## src/rtl/jtag_mem_pkg.sv

```systemverilog
// Shared types and constants for the JTAG memory-access data chain.
// Status bits sit directly above the read buffer in the captured word.
package jtag_mem_pkg;

  localparam int DEF_ADDR_W = 32;
  localparam int DEF_DATA_W = 32;

  typedef enum logic [1:0] {
    ST_IDLE   = 2'd0,
    ST_REQ    = 2'd1,
    ST_WAIT_R = 2'd2
  } state_t;

  function automatic int err_pos(input int data_w);
    return data_w + 1;
  endfunction

  function automatic int busy_pos(input int data_w);
    return data_w;
  endfunction

endpackage

```

## src/rtl/jtag_mem_access.sv

```systemverilog
// JTAG user data chain that turns UPDATE strobes into single memory-bus
// reads or writes, with optional address auto-increment and sticky overrun flag.
module jtag_mem_access
  import jtag_mem_pkg::*;
#(
  parameter int ADDR_W = DEF_ADDR_W,
  parameter int DATA_W = DEF_DATA_W
) (
  input  logic              TCK,
  input  logic              RESET_N,
  input  logic              SEL,
  input  logic              CAPTURE,
  input  logic              SHIFT,
  input  logic              UPDATE,
  input  logic              TDI,
  output logic              TDO,
  input  logic [ADDR_W-1:0] ADDR,
  input  logic              ADDR_LD,
  input  logic              INC,
  input  logic              WR,
  output logic              MEM_REQ,
  output logic              MEM_WE,
  output logic [ADDR_W-1:0] MEM_ADDR,
  output logic [DATA_W-1:0] MEM_WDATA,
  input  logic              MEM_GNT,
  input  logic              MEM_RVALID,
  input  logic [DATA_W-1:0] MEM_RDATA,
  output state_t            dbg_state
);

  localparam int SR_W  = DATA_W + 2;
  localparam int ERR_B = err_pos(DATA_W);
  localparam logic [ADDR_W-1:0] ADDR_STEP = ADDR_W'(DATA_W / 8);

  // Bus handshake: MEM_REQ is held with stable address/data until MEM_GNT is
  // sampled high on a TCK edge; read data is taken on the edge MEM_RVALID is high.

  state_t state_q, state_d;

  logic [SR_W-1:0]   sr_q;
  logic [ADDR_W-1:0] cur_addr_q;
  logic [DATA_W-1:0] wdata_q;
  logic [DATA_W-1:0] rdbuf_q;
  logic              we_q;
  logic              err_q;

  logic upd;
  logic busy;
  logic launch;
  logic complete;
  logic set_err;
  logic clr_err;

  assign upd       = SEL & UPDATE;
  assign busy      = (state_q != ST_IDLE);
  assign TDO       = sr_q[0];
  assign dbg_state = state_q;

  always_ff @(posedge TCK or negedge RESET_N) begin
    if (!RESET_N) state_q <= ST_IDLE;
    else          state_q <= state_d;
  end

  always_comb begin
    state_d   = state_q;
    launch    = 1'b0;
    complete  = 1'b0;
    set_err   = 1'b0;
    clr_err   = 1'b0;
    MEM_REQ   = 1'b0;
    MEM_WE    = 1'b0;
    MEM_ADDR  = '0;
    MEM_WDATA = '0;
    case (state_q)
      ST_IDLE: begin
        if (upd) begin
          // A set top bit makes this UPDATE a flag-clear command only.
          if (sr_q[ERR_B]) begin
            clr_err = 1'b1;
          end else begin
            launch  = 1'b1;
            state_d = ST_REQ;
          end
        end
      end
      ST_REQ: begin
        MEM_REQ   = 1'b1;
        MEM_WE    = we_q;
        MEM_ADDR  = cur_addr_q;
        MEM_WDATA = wdata_q;
        if (MEM_GNT) begin
          if (we_q) begin
            complete = 1'b1;
            state_d  = ST_IDLE;
          end else begin
            state_d  = ST_WAIT_R;
          end
        end
        set_err = upd | (ADDR_LD & ~complete);
      end
      ST_WAIT_R: begin
        if (MEM_RVALID) begin
          complete = 1'b1;
          state_d  = ST_IDLE;
        end
        set_err = upd | (ADDR_LD & ~complete);
      end
      default: state_d = ST_IDLE;
    endcase
  end

  always_ff @(posedge TCK or negedge RESET_N) begin
    if (!RESET_N) begin
      sr_q <= '0;
    end else if (SEL && CAPTURE) begin
      sr_q <= {err_q, busy, rdbuf_q};
    end else if (SEL && SHIFT) begin
      sr_q <= {TDI, sr_q[SR_W-1:1]};
    end
  end

  always_ff @(posedge TCK or negedge RESET_N) begin
    if (!RESET_N) begin
      wdata_q <= '0;
      we_q    <= 1'b0;
    end else if (launch) begin
      wdata_q <= sr_q[DATA_W-1:0];
      we_q    <= WR;
    end
  end

  // An address load at completion wins over the auto-increment.
  always_ff @(posedge TCK or negedge RESET_N) begin
    if (!RESET_N) begin
      cur_addr_q <= '0;
    end else if (ADDR_LD && (!busy || complete)) begin
      cur_addr_q <= ADDR;
    end else if (complete && INC) begin
      cur_addr_q <= cur_addr_q + ADDR_STEP;
    end
  end

  always_ff @(posedge TCK or negedge RESET_N) begin
    if (!RESET_N) begin
      rdbuf_q <= '0;
    end else if (state_q == ST_WAIT_R && MEM_RVALID) begin
      rdbuf_q <= MEM_RDATA;
    end
  end

  always_ff @(posedge TCK or negedge RESET_N) begin
    if (!RESET_N)     err_q <= 1'b0;
    else if (set_err) err_q <= 1'b1;
    else if (clr_err) err_q <= 1'b0;
  end

endmodule
```

## config.mk

```make
export PLATFORM = asap7
export DESIGN_NAME = jtag_mem_access
export DESIGN_NICKNAME = d
export VERILOG_FILES = /design/src/rtl/jtag_mem_pkg.sv /design/src/rtl/jtag_mem_access.sv
export SDC_FILE = /design/constraint.sdc
export NUM_CORES = 1
export LEC_CHECK = 0
export BUFFER_PORTS_ARGS = -buffer_cell BUFx2_ASAP7_75t_R
export CAP_MARGIN = 20
export CORE_ASPECT_RATIO = 1.2
export CORE_UTILIZATION = 59
export CORNER = WC
export CTS_BUF_LIST = BUFx2_ASAP7_75t_R
export DETAILED_ROUTE_END_ITERATION = 6
export PLACE_DENSITY = 0.88
export SLEW_MARGIN = 0
export SYNTH_ARGS = -nofsm -noshare
export SYNTH_HDL_FRONTEND = slang
export SYNTH_SLANG_ARGS = --single-unit
```

## constraint.sdc

```tcl
# times in ps, capacitances in fF
create_clock -name TCK -period 600 [get_ports TCK]
set_input_delay 30 -clock TCK [delete_from_list [all_inputs] [get_ports TCK]]
set_output_delay 30 -clock TCK [all_outputs]
set_load 2 [all_outputs]
```

==> metrics.md, run 1 <==
| Metric | Value |
|---|---|
| Status | complete, no violations |
| Yosys cell types | 40 |
| Num rows | 55 |
| Commonest cells after routing, fill and taps aside | BUFx2 (453), DFFASRHQNx1 (134), TIEHIx1 (134), AND3x1 (97), NOR2x1 (91) |
| Worst-case clock buffer depth | 2 |
| Post-DP HPWL | 1678 µm |
| Die ar. | 245.3 µm² |
| Final setup violation count | 0 |
| Worst setup path class | flip-flop to flip-flop |
| Slew Limit Fails | 0 |
| Initial Utilization | 59.64% |
| Detailed-route via count | 9607 |
| TritonCTS Buffers | 17 |
| Layout Skew | 15.17 ps |
| Top post-synthesis cells by area | DFFASRHQNx1 (46%), AND3x1 (7.7%), NOR2x1 (7.2%) |
| Post-synthesis sequential area ratio | 46.18% |
| Drt first pass iters | 5 |
| DRC viols | 0 |
| Hold WC Path Type | input pin to flip-flop |
| Routability congestion estimate | 0.5739 |
| Post-Syn Area per Cell | 0.1499 µm² |
| Final period util | 93.06% |
| Synthesis-to-finish area growth | 36.17% |
| Latest clock arrival within the worst-skew pair | 135 ps |
| Global route total overflow | 0 |
| Fin util | 81.21% |
| Vias per inst | 6.992 |
| Width of the die | 14.46 µm |
| Measured slew at the worst slew-check pin | 228.7 ps |
| Die Y-Extent | 16.96 µm |
| Antenna Violating Nets Remaining | 0 |
| CTS tree | built |
| Required time of the critical path | 707 ps |
| CP Launch Type | flip-flop |
| Leak | 1432 nW |
| Largest fanout on the critical path | 20 |
| Cell Area, Placed | 125.3 µm² |
| Setup Total Neg Slack | 0 ps |
| Top cell type's share of synthesized area | 46.18% |
| Syn Std Cell Area | 110.0 µm² |
| Ant diodes | 0 |
| Critical Path AT | 666 ps |
| Synth Instances | 734 |
| Buffers on Ports | 144 |
| CP endpoint kind | flip-flop |
| Max-Cap Viols | 0 |
| Core region area | 184.4 µm² |
| Max VDD drop | 1.984 mV |
| Largest net degree at the start of global routing | 69 |
| Clock root buffer master | BUFx2 |
| Pwr dens | 5819 nW/µm² |
| DRC violation total after the first TritonRoute iteration | 307 |
| Fraction of layout cells with a size suffix above 1 | 42.56% |
| Layout net count | 1327 |
| H-tree levels | 4 |
| Post-layout min period | 558.4 ps |
| Clk sinks | 134 |
| Post-synth top area cell | DFFASRHQNx1 |
| Register clock-pin slew on the reported worst setup and hold paths | 68 ps |
| Commonest non-fill, non-tap cell in the layout | BUFx2 |
| # placed instances | 1062 |
| Ys Warns | 1 |
| First-pass GRT wire length | 4061 µm |
| Layout Cells excl Fill | 1374 |
| RSZ-0062 raised after global routing | no |
| GRT Resource Usage Total | 12.76% |
| Wirelength, routed | 2728 µm |
| Post-DR wirelength/cell | 1.985 µm |
| Slew margin rel. | 28.54% |
| Total chip power | 0.8715 mW |
| IO Pins | 145 |
| Vias in the first global route | 8496 |
| Design area | 149.8 µm² |
| Fmax achieved | 1791 MHz |
| Final Hold Fails | 0 |
| Synth Register Bits | 134 |
## sequential cells by signal, indices dropped and copies added, names as in the netlist
name and count:
sr_q 34, err_q 1, rdbuf_q 32, we_q 1, wdata_q 32, cur_addr_q 32, dbg_state 2
## power by group
| group | switching [mW] | internal, mW | leakage (nW) | total (mW) |
|---|---|---|---|---|
| Sequential | 0.0834 | 0.318 | 338 | 0.402 |
| Combinational | 0.154 | 0.175 | 1040 | 0.330 |
| Clock | 0.0983 | 0.0411 | 50.6 | 0.139 |
## area by class of cell
type / count / area, µm²
inverter: 34 / 1.531
tie: 134 / 5.861
timing repair buffer: 445 / 32.95
tap: 110 / 3.208
multi-input combinational: 485 / 51.50
clock buffer: 17 / 1.239
clock inverter: 15 / 2.697
sequential: 134 / 50.80
fill: 798 / 34.66
## critical path, stage by stage (launching register included)
cell and delay, ps:
DFFASRHQNx1 106, BUFx2 79, AO31x2 54, NAND2x1 69, BUFx6f 65, BUFx2 48
NOR2x1 21, BUFx2 31, AOI211x1 21, BUFx2 33
## path summary, 6_finish.rpt
kind | from | endpoint | slack, ps | depth (start not counted)
min in group asynchronous | RESET_N | cur_addr_q[1]$_DFFE_PN0P_ | 20 | 6
max | dbg_state[1]$_DFFE_PN0P_ | cur_addr_q[30]$_DFFE_PN0P_ | 42 | 9
min reg2reg | rdbuf_q[3]$_DFFE_PN0P_ | sr_q[3]$_DFFE_PN0P_ | 71 | 1
min | MEM_GNT | dbg_state[0]$_DFFE_PN0P_ | 13 | 6
max reg2reg | dbg_state[1]$_DFFE_PN0P_ | cur_addr_q[30]$_DFFE_PN0P_ | 42 | 9
max in group asynchronous | RESET_N | sr_q[2]$_DFFE_PN0P_ | 481 | 6
## kinds of logic after synthesis
kind of cell,share of synthesized area [%]
buffers and inverters,7.012
other,0.03977
AO/OA/AOI/OAI,22.88
AND/OR/NAND/NOR,23.59
XOR/XNOR,0.2916
flip-flops,46.18
## synth_stat cells
library cell and instances:
OR2x4 1, AO32x1 6, AOI221x1 1, XOR2x2 1, AO221x1 34, OR4x2 6, AO211x2 1, AO22x1 3
XNOR2x2 1, AOI21x1 35, NAND3x1 3, BUFx2 72, INVx1 32, OR3x1 22, TIEHIx1 1, OAI22x1 1
NOR3x1 3, NOR2x1 91, AND3x1 97, BUFx6f 3, INVx3 1, OR5x2 4, OR5x1 11, AO31x2 12
AOI211x1 5, OAI21x1 40, OR2x2 9, BUFx4f 2, BUFx3 3, OR4x1 12, DFFASRHQNx1 134, INVx2 1
AOI22x1 3, OA211x2 7, OA21x2 4, AO21x1 49, NAND2x1 7, AND4x1 4, AO221x2 1, AND2x2 11
## metrics by stage
step,hold WS [ps],worst slack (ps)
3_5_place_dp,64.02,79.53
3_3_place_gp,64.71,91.91
6_report,12.89,41.61
5_1_grt,1.456,22.52
2_1_floorplan,1.752,88.13
4_1_cts,-45.56,25.36
## layer usage
layer	GRT usage, %	vias up	wire length (µm)
M1	-	3530	-
M2	26.73	5057	763
M3	28.54	901	1509
M4	3.265	117	360
M5	3.627	2	94
M6	0	0	0
M7	0	-	0
## what timing repair did
item | 4_1_cts | 5_1_grt
setup buffers | 2 | 1
pin swaps | 0 | 1
endpoints found under the setup margin | 43 | 10
hold buffers | 220 | 57
hold endpoints to repair | 138 | 50
(Power assumes the default switching activity.)
==> inputs of run 2 (changes only) <==
--- a/config.mk
+++ b/config.mk
@@ -8,11 +8,11 @@
 export BUFFER_PORTS_ARGS = -buffer_cell BUFx2_ASAP7_75t_R
 export CAP_MARGIN = 20
 export CORE_ASPECT_RATIO = 1.2
-export CORE_UTILIZATION = 59
+export CORE_UTILIZATION = 63
 export CORNER = WC
 export CTS_BUF_LIST = BUFx2_ASAP7_75t_R
 export DETAILED_ROUTE_END_ITERATION = 6
-export PLACE_DENSITY = 0.88
+export PLACE_DENSITY = 0.93
 export SLEW_MARGIN = 0
 export SYNTH_ARGS = -nofsm -noshare
 export SYNTH_HDL_FRONTEND = slang
==> constraint.sdc (replaced) <==
# times in ps, capacitances in fF
create_clock -name TCK -period 710 [get_ports TCK]
set_input_delay 35.5 -clock TCK [delete_from_list [all_inputs] [get_ports TCK]]
set_output_delay 35.5 -clock TCK [all_outputs]
set_load 2 [all_outputs]
==> run 2 against run 1 <==
Net effect: sequential power fell by 14%; global-route usage rose by 2.3 points; combinational power fell by 15%; non-clock buffer count fell by 14; die area fell by 5.6%; clock skew fell by 0.13 ps; sequential share of layout area rose by 0.21 points; count of clock-buffer cells in the layout did not move; hold slack improved by 0.82 ps; utilization rose by 5.6 points; largest power group unchanged.
==> metrics.md, run 2 (same netlist as run 1, synthesis figures left out) <==
| Metric | Value |
|---|---|
| Status | complete, no violations |
| Largest net degree at the start of global routing | 83 (+20%) |
| CP most frequent cell | BUFx2 |
| Width of the die | 14.06 µm (-2.8%) |
| Largest fanout on the critical path | 20 (unchanged) |
| Post-CTS setup buffer count | 0 (-2) |
| CP Launch Type | flip-flop |
| Layout Cells excl Fill | 1356 (-1.3%) |
| Ant diodes | 0 (unchanged) |
| FF/Latch Area | 50.80 µm² (unchanged) |
| Antenna Violating Nets Remaining | 0 (unchanged) |
| Latest clock arrival within the worst-skew pair | 139 ps (+4 ps) |
| Wirelength, routed | 3196 µm (+17%) |
| Die Y-Extent | 16.47 µm (-2.9%) |
| DRC violation total after the first TritonRoute iteration | 359 (+17%) |
| Worst setup path class | flip-flop to output pin |
| Critical Path AT | 638 ps (-28 ps) |
| Core region area | 171.5 µm² (-7.0%) |
| Buffers on Ports | 144 (unchanged) |
| Max-Cap Viols | 0 (unchanged) |
| Fin util | 86.78% (+5.6 points) |
| Layout Skew | 15.04 ps (-0.1342 ps) |
| Final period util | 94.83% |
| # placed instances | 1054 (-0.75%) |
| Commonest cells after routing, fill and taps aside | BUFx2 (441), DFFASRHQNx1 (134), TIEHIx1 (134), AND3x1 (97), NOR2x1 (91) |
| Cell Area, Placed | 124.7 µm² (-0.44%) |
| Post-layout min period | 673.3 ps |
| Die ar. | 231.6 µm² (-5.6%) |
| Commonest non-fill, non-tap cell in the layout | BUFx2 |
| Crit-path max cell delay | 129 ps (+23 ps) |
| DRC viols | 0 (unchanged) |
| RSZ-0062 raised after global routing | no |
| Max VDD drop | 1.670 mV (-16%) |
| Leak | 1404 nW (-1.9%) |
| Worst-case clock buffer depth | 2 (unchanged) |
| Synthesis-to-finish area growth | 35.35% |
| Pwr dens | 4977 nW/µm² (-14%) |
| Final Hold Fails | 0 (unchanged) |
| Area of the multi-input gates | 51.44 µm² (-0.11%) |
| Slew margin rel. | 19.08% (-9.5 points) |
| IO Pins | 145 (unchanged) |
| Measured slew at the worst slew-check pin | 258.9 ps (+30.26 ps) |
| Crit-path leading delay family | buffers and inverters |
| TritonCTS Buffers | 17 (unchanged) |
| Post-Place Worst Slack | 115.9 ps (+36.35 ps) |
| Vias in the first global route | 8861 (+4.3%) |
| Worst path cell trace | INVx1, BUFx2, NAND2x1, BUFx2, NOR2x1, BUFx2 |
| GRT Resource Usage Total | 15.06% (+2.3 points) |
| Total chip power | 0.7410 mW (-15%) |
| Post-DR wirelength/cell | 2.357 µm (+19%) |
| M2 WL | 813 µm (+6.6%) |
| Design area | 148.9 µm² (-0.60%) |
| CTS tree | built |
| Vias per inst | 7.614 (+8.9%) |
| Slew Limit Fails | 0 (unchanged) |
| M3 Wirelength | 1751 µm (+16%) |
| Global route total overflow | 0 (unchanged) |
| Final setup margin | 36.71 ps (-4.906 ps) |
| Fill count | 570 (-29%) |
| Layout net count | 1313 (-1.1%) |
| Required time of the critical path | 675 ps (-33 ps) |
| H-tree levels | 4 (unchanged) |
| Fmax achieved | 1485 MHz |
| Detailed-route via count | 10320 (+7.5%) |
| Register clock-pin slew on the reported worst setup and hold paths | 70 ps (about the same) |
| Setup Total Neg Slack | 0 ps (unchanged) |
| First-pass GRT wire length | 4422 µm (+8.9%) |
| Fraction of layout cells with a size suffix above 1 | 41.84% (-0.72 points) |
| Post-DP HPWL | 1697 µm (+1.1%) |
| CP endpoint kind | output pin |
| Routed wl M4 | 511 µm (+42%) |
| Drt first pass iters | 5 (unchanged) |
| Clock root buffer master | BUFx2 |
| Clk sinks | 134 (unchanged) |
| Initial Utilization | 64.12% (+4.5 points) |
| Num rows | 53 (-3.6%) |
| Final setup violation count | 0 (unchanged) |
| Reg with most FFs | sr_q |
| Routability congestion estimate | 0.5827 (+1.5%) |
| Max reg flops | 34 (unchanged) |
| Fin Hold WS | 13.72 ps (+0.8231 ps) |
| Hold WC Path Type | input pin to flip-flop |
| Buf/Inv on CP | 4 (-1) |
| Worst path slowest cell | DFFASRHQNx1 |
==> run 2: path summary, 6_finish.rpt <==
check | start | end | slack, ps | depth (start not counted)
min in group asynchronous | RESET_N | sr_q[26]$_DFFE_PN0P_ | 20 | 6
worst min register to register | rdbuf_q[16]$_DFFE_PN0P_ | sr_q[16]$_DFFE_PN0P_ | 78 | 1
worst min-delay path | ADDR[8] | cur_addr_q[8]$_DFFE_PN0P_ | 14 | 5
worst max-delay path | dbg_state[0]$_DFFE_PN0P_ | MEM_ADDR[27] | 37 | 6
max in group asynchronous | RESET_N | cur_addr_q[5]$_DFFE_PN0P_ | 592 | 6
worst max register to register | dbg_state[1]$_DFFE_PN0P_ | cur_addr_q[17]$_DFFE_PN0P_ | 64 | 7
==> run 2: what timing repair did <==
item	CTS	global route
hold endpoints to repair	154	55
hold buffers	218	52
setup endpoints to repair	0	0
==> run 2: power breakdown <==
part           leakage (nW)  switching [mW]  internal, mW
clock network          44.5          0.0822        0.0326
registers               338          0.0764         0.269
logic                  1020           0.136         0.144
==> run 2: final cells by class <==
cell class	instances	share of cell area, %
Multi-Input combinational cell	485	34.55
Sequential cell	134	34.12
Clock buffer	17	0.8324
Inverter	34	1.028
Timing Repair Buffer	431	21.35
Tie cell	134	3.937
Clock inverter	15	2.106
Tap cell	106	2.076
==> run 2: worst min-delay path, stage by stage <==
cell,delay [ps]
BUFx2,23
BUFx2,26
BUFx2,26
OA211x2,46
BUFx2,29
==> run 2: routing by layer <==
layer | share of wire [%] | GRT usage (%) | vias up
M4 | 16 | 3.863 | 166
M3 | 55 | 33.75 | 1310
M7 | 0 | 0 | -
M2 | 25 | 31.23 | 5342
M6 | 0 | 0 | 0
M1 | - | - | 3502
M5 | 3.7 | 4.500 | 4
==> inputs of run 3 (changes only) <==
--- a/config.mk
+++ b/config.mk
@@ -7,12 +7,13 @@
 export LEC_CHECK = 0
 export BUFFER_PORTS_ARGS = -buffer_cell BUFx2_ASAP7_75t_R
 export CAP_MARGIN = 20
-export CORE_ASPECT_RATIO = 1.2
+export CORE_ASPECT_RATIO = 0.9
 export CORE_UTILIZATION = 63
 export CORNER = WC
 export CTS_BUF_LIST = BUFx2_ASAP7_75t_R
 export DETAILED_ROUTE_END_ITERATION = 6
 export PLACE_DENSITY = 0.93
+export SKIP_LAST_GASP = 1
 export SLEW_MARGIN = 0
 export SYNTH_ARGS = -nofsm -noshare
 export SYNTH_HDL_FRONTEND = slang
==> run 3 against run 2 <==
Net effect: final area shrank 1.5%; utilization fell by 1.7 points; clock skew fell by 2.2 ps; first-iteration DRC count is 2.5% lower; via count is 2.0% lower; sequential power is essentially flat; die area barely moved; cell count decreased by 1.8%; combinational power down 1%; count of clock-buffer cells in the layout unchanged; clock power decreased by 7%; critical endpoint is now MEM_ADDR[7]; largest cell class unchanged.
==> metrics.md, run 3 (same netlist as run 1, synthesis figures left out) <==
| Metric | Value |
|---|---|
| Largest net degree at the start of global routing | 75 (-9.6%) |
| Post-layout min period | 654.5 ps (-18.79 ps) |
| Num rows | 46 (-13%) |
| Worst path slowest cell | DFFASRHQNx1 |
| Worst setup path class | flip-flop to output pin |
| Layout net count | 1302 (-0.84%) |
| Final period util | 92.18% (-2.6 points) |
| Antenna Violating Nets Remaining | 0 (unchanged) |
| CTS tree | built |
| Latest clock arrival within the worst-skew pair | 134 ps (-5 ps) |
| Synthesis-to-finish area growth | 33.27% |
| FF/Latch Area | 50.80 µm² (unchanged) |
| Width of the die | 15.93 µm (+13%) |
| First-pass GRT wire length | 4403 µm (-0.43%) |
| Clk sinks | 134 (unchanged) |
| Measured slew at the worst slew-check pin | 282.7 ps (+23.76 ps) |
| H-tree levels | 4 (unchanged) |
| Largest fanout on the critical path | 31 (+55%) |
| Fmax achieved | 1528 MHz (+2.9%) |
| Clock root buffer master | BUFx2 |
| Final Hold Fails | 0 (unchanged) |
| RSZ-0062 raised after global routing | no |
| Buffers on Ports | 144 (unchanged) |
| Routed wl M4 | 504 µm (-1.4%) |
| Die Y-Extent | 14.53 µm (-12%) |
| Slew margin rel. | 11.66% (-7.4 points) |
| GRT busiest layer | M2 |
| Initial Utilization | 63.81% (-0.30 points) |
| Global routing M2 resource utilization | 33.62% (+2.4 points) |
| Post-Place Worst Slack | 132.2 ps (+16.31 ps) |
| Fill count | 611 (+7.2%) |
| GR Layer Usage M3 | 31.12% (-2.6 points) |
| CP Launch Type | flip-flop |
| Crit-path max cell delay | 134 ps (+6 ps) |
| Commonest cells after routing, fill and taps aside | BUFx2 (431), DFFASRHQNx1 (134), TIEHIx1 (134), AND3x1 (97), NOR2x1 (91) |
| GRT Resource Usage Total | 14.97% (-0.090 points) |
| Design area | 146.6 µm² (-1.5%) |
| Critical Path AT | 619 ps (-19 ps) |
| Register clock-pin slew on the reported worst setup and hold paths | 64 ps (-5 ps) |
| Cell Area, Placed | 124.2 µm² (-0.44%) |
| Worst-case clock buffer depth | 2 (unchanged) |
| Area of the multi-input gates | 51.44 µm² (unchanged) |
| Final setup margin | 55.49 ps (+18.79 ps) |
| Vias in the first global route | 8839 (-0.25%) |
| Hold WC Path Type | input pin to asynchronous set/reset pin |
| Pwr dens | 4959 nW/µm² (-0.37%) |
| Layout Skew | 12.79 ps (-2.243 ps) |
| Final setup violation count | 0 (unchanged) |
| Die ar. | 231.5 µm² (about the same) |
| Core region area | 172.4 µm² (+0.48%) |
| Max VDD drop | 2.052 mV (+23%) |
| Commonest non-fill, non-tap cell in the layout | BUFx2 |
| Worst path cell trace | BUFx2, NAND2x1, BUFx3, NOR2x1, BUFx2 |
| Global route total overflow | 0 (unchanged) |
| Total chip power | 0.7269 mW (-1.9%) |
| CP endpoint kind | output pin |
| Setup Total Neg Slack | 0 ps (unchanged) |
| DRC viols | 0 (unchanged) |
| Post-DR wirelength/cell | 2.327 µm (-1.3%) |
| TritonCTS Buffers | 17 (unchanged) |
| Routability congestion estimate | 0.5968 (+2.4%) |
| Drt first pass iters | 4 (-1) |
| Slew Limit Fails | 0 (unchanged) |
| Fraction of layout cells with a size suffix above 1 | 41.32% (-0.52 points) |
| Leak | 1388 nW (-1.1%) |
| M4 usage | 3.600% (-0.26 points) |
| Ant diodes | 0 (unchanged) |
| Fin Hold WS | 7.992 ps (-5.724 ps) |
| Reg with most FFs | sr_q |
| Required time of the critical path | 675 ps (about the same) |
| Max reg flops | 34 (unchanged) |
| Post-DP HPWL | 1642 µm (-3.2%) |
| Wirelength, routed | 3097 µm (-3.1%) |
| M3 Wirelength | 1613 µm (-7.9%) |
| Status | complete, no violations |
| DRC violation total after the first TritonRoute iteration | 350 (-2.5%) |
| Vias per inst | 7.603 (-0.13%) |
| M2 WL | 822 µm (+1.1%) |
| Max-Cap Viols | 0 (unchanged) |
| CP most frequent cell | BUFx2 |
| IO Pins | 145 (unchanged) |
| Detailed-route via count | 10120 (-2.0%) |
-- run 3: cell types whose count changed in the layout (fill, tap and decap cells not counted), sizes merged --
cell     previous run  this run
BUF               448       437
CKINVDC             7         3
INV                42        46
-- run 3: cell type report --
cell class              count  share of cell area (%)
flip-flops and latches    134                   34.65
well taps                  92                   1.830
repair buffers            420                   21.09
tie cells                 134                   3.998
clock inverters            15                   1.452
clock buffers              17                  0.8454
multi-input cells         485                   35.09
inverters                  34                   1.044
-- run 3: power by group --
part / internal [mW] / leakage, nW / total (mW) / switching (mW)
logic: 0.143 / 1010 / 0.277 / 0.133
clock network: 0.0304 / 41.0 / 0.107 / 0.0766
registers: 0.269 / 338 / 0.343 / 0.0741
total: 0.442 / 1390 / 0.727 / 0.283
-- run 3: through the flow --
stage,cells,util (%)
3_5_place_dp,1039,72.04
2_1_floorplan,867,-
6_report,1331,85.04
3_3_place_gp,1039,72.04
5_1_grt,1331,85.04
4_1_cts,1286,83.14
-- run 3: final timing paths --
kind / to / from / slack (ps) / cells past startpoint
setup / recovery: MEM_ADDR[7] / dbg_state[1]$_DFFE_PN0P_ / 55 / 5
hold / removal: wdata_q[9]$_DFFE_PN0P_ / RESET_N / 8 / 5
setup reg to reg: cur_addr_q[25]$_DFFE_PN0P_ / dbg_state[1]$_DFFE_PN0P_ / 69 / 8
hold reg to reg: sr_q[8]$_DFFE_PN0P_ / rdbuf_q[8]$_DFFE_PN0P_ / 74 / 1
max in group asynchronous: dbg_state[1]$_DFFE_PN0P_ / RESET_N / 618 / 5
min in group TCK: cur_addr_q[24]$_DFFE_PN0P_ / ADDR[24] / 10 / 6
-- run 3: worst max-delay path: cells and delay by family, from the launching register on --
kind                   cells  cell delay, ps
and+or+nand+nor            2             103
buffers and inverters      3             240
DFF                        1             134
-- run 3: metal layers --
layer | up-vias | share of wire, %
M1 | 3480 | -
M6 | 0 | 0
M4 | 176 | 16
M3 | 1243 | 52
M7 | - | 0
M2 | 5221 | 27
M5 | 0 | 5.0
-- run 3: repair_timing --
action	4_1_cts	5_1_grt
hold endpoints to repair	143	45
hold buffers	215	45
setup buffers	0	0
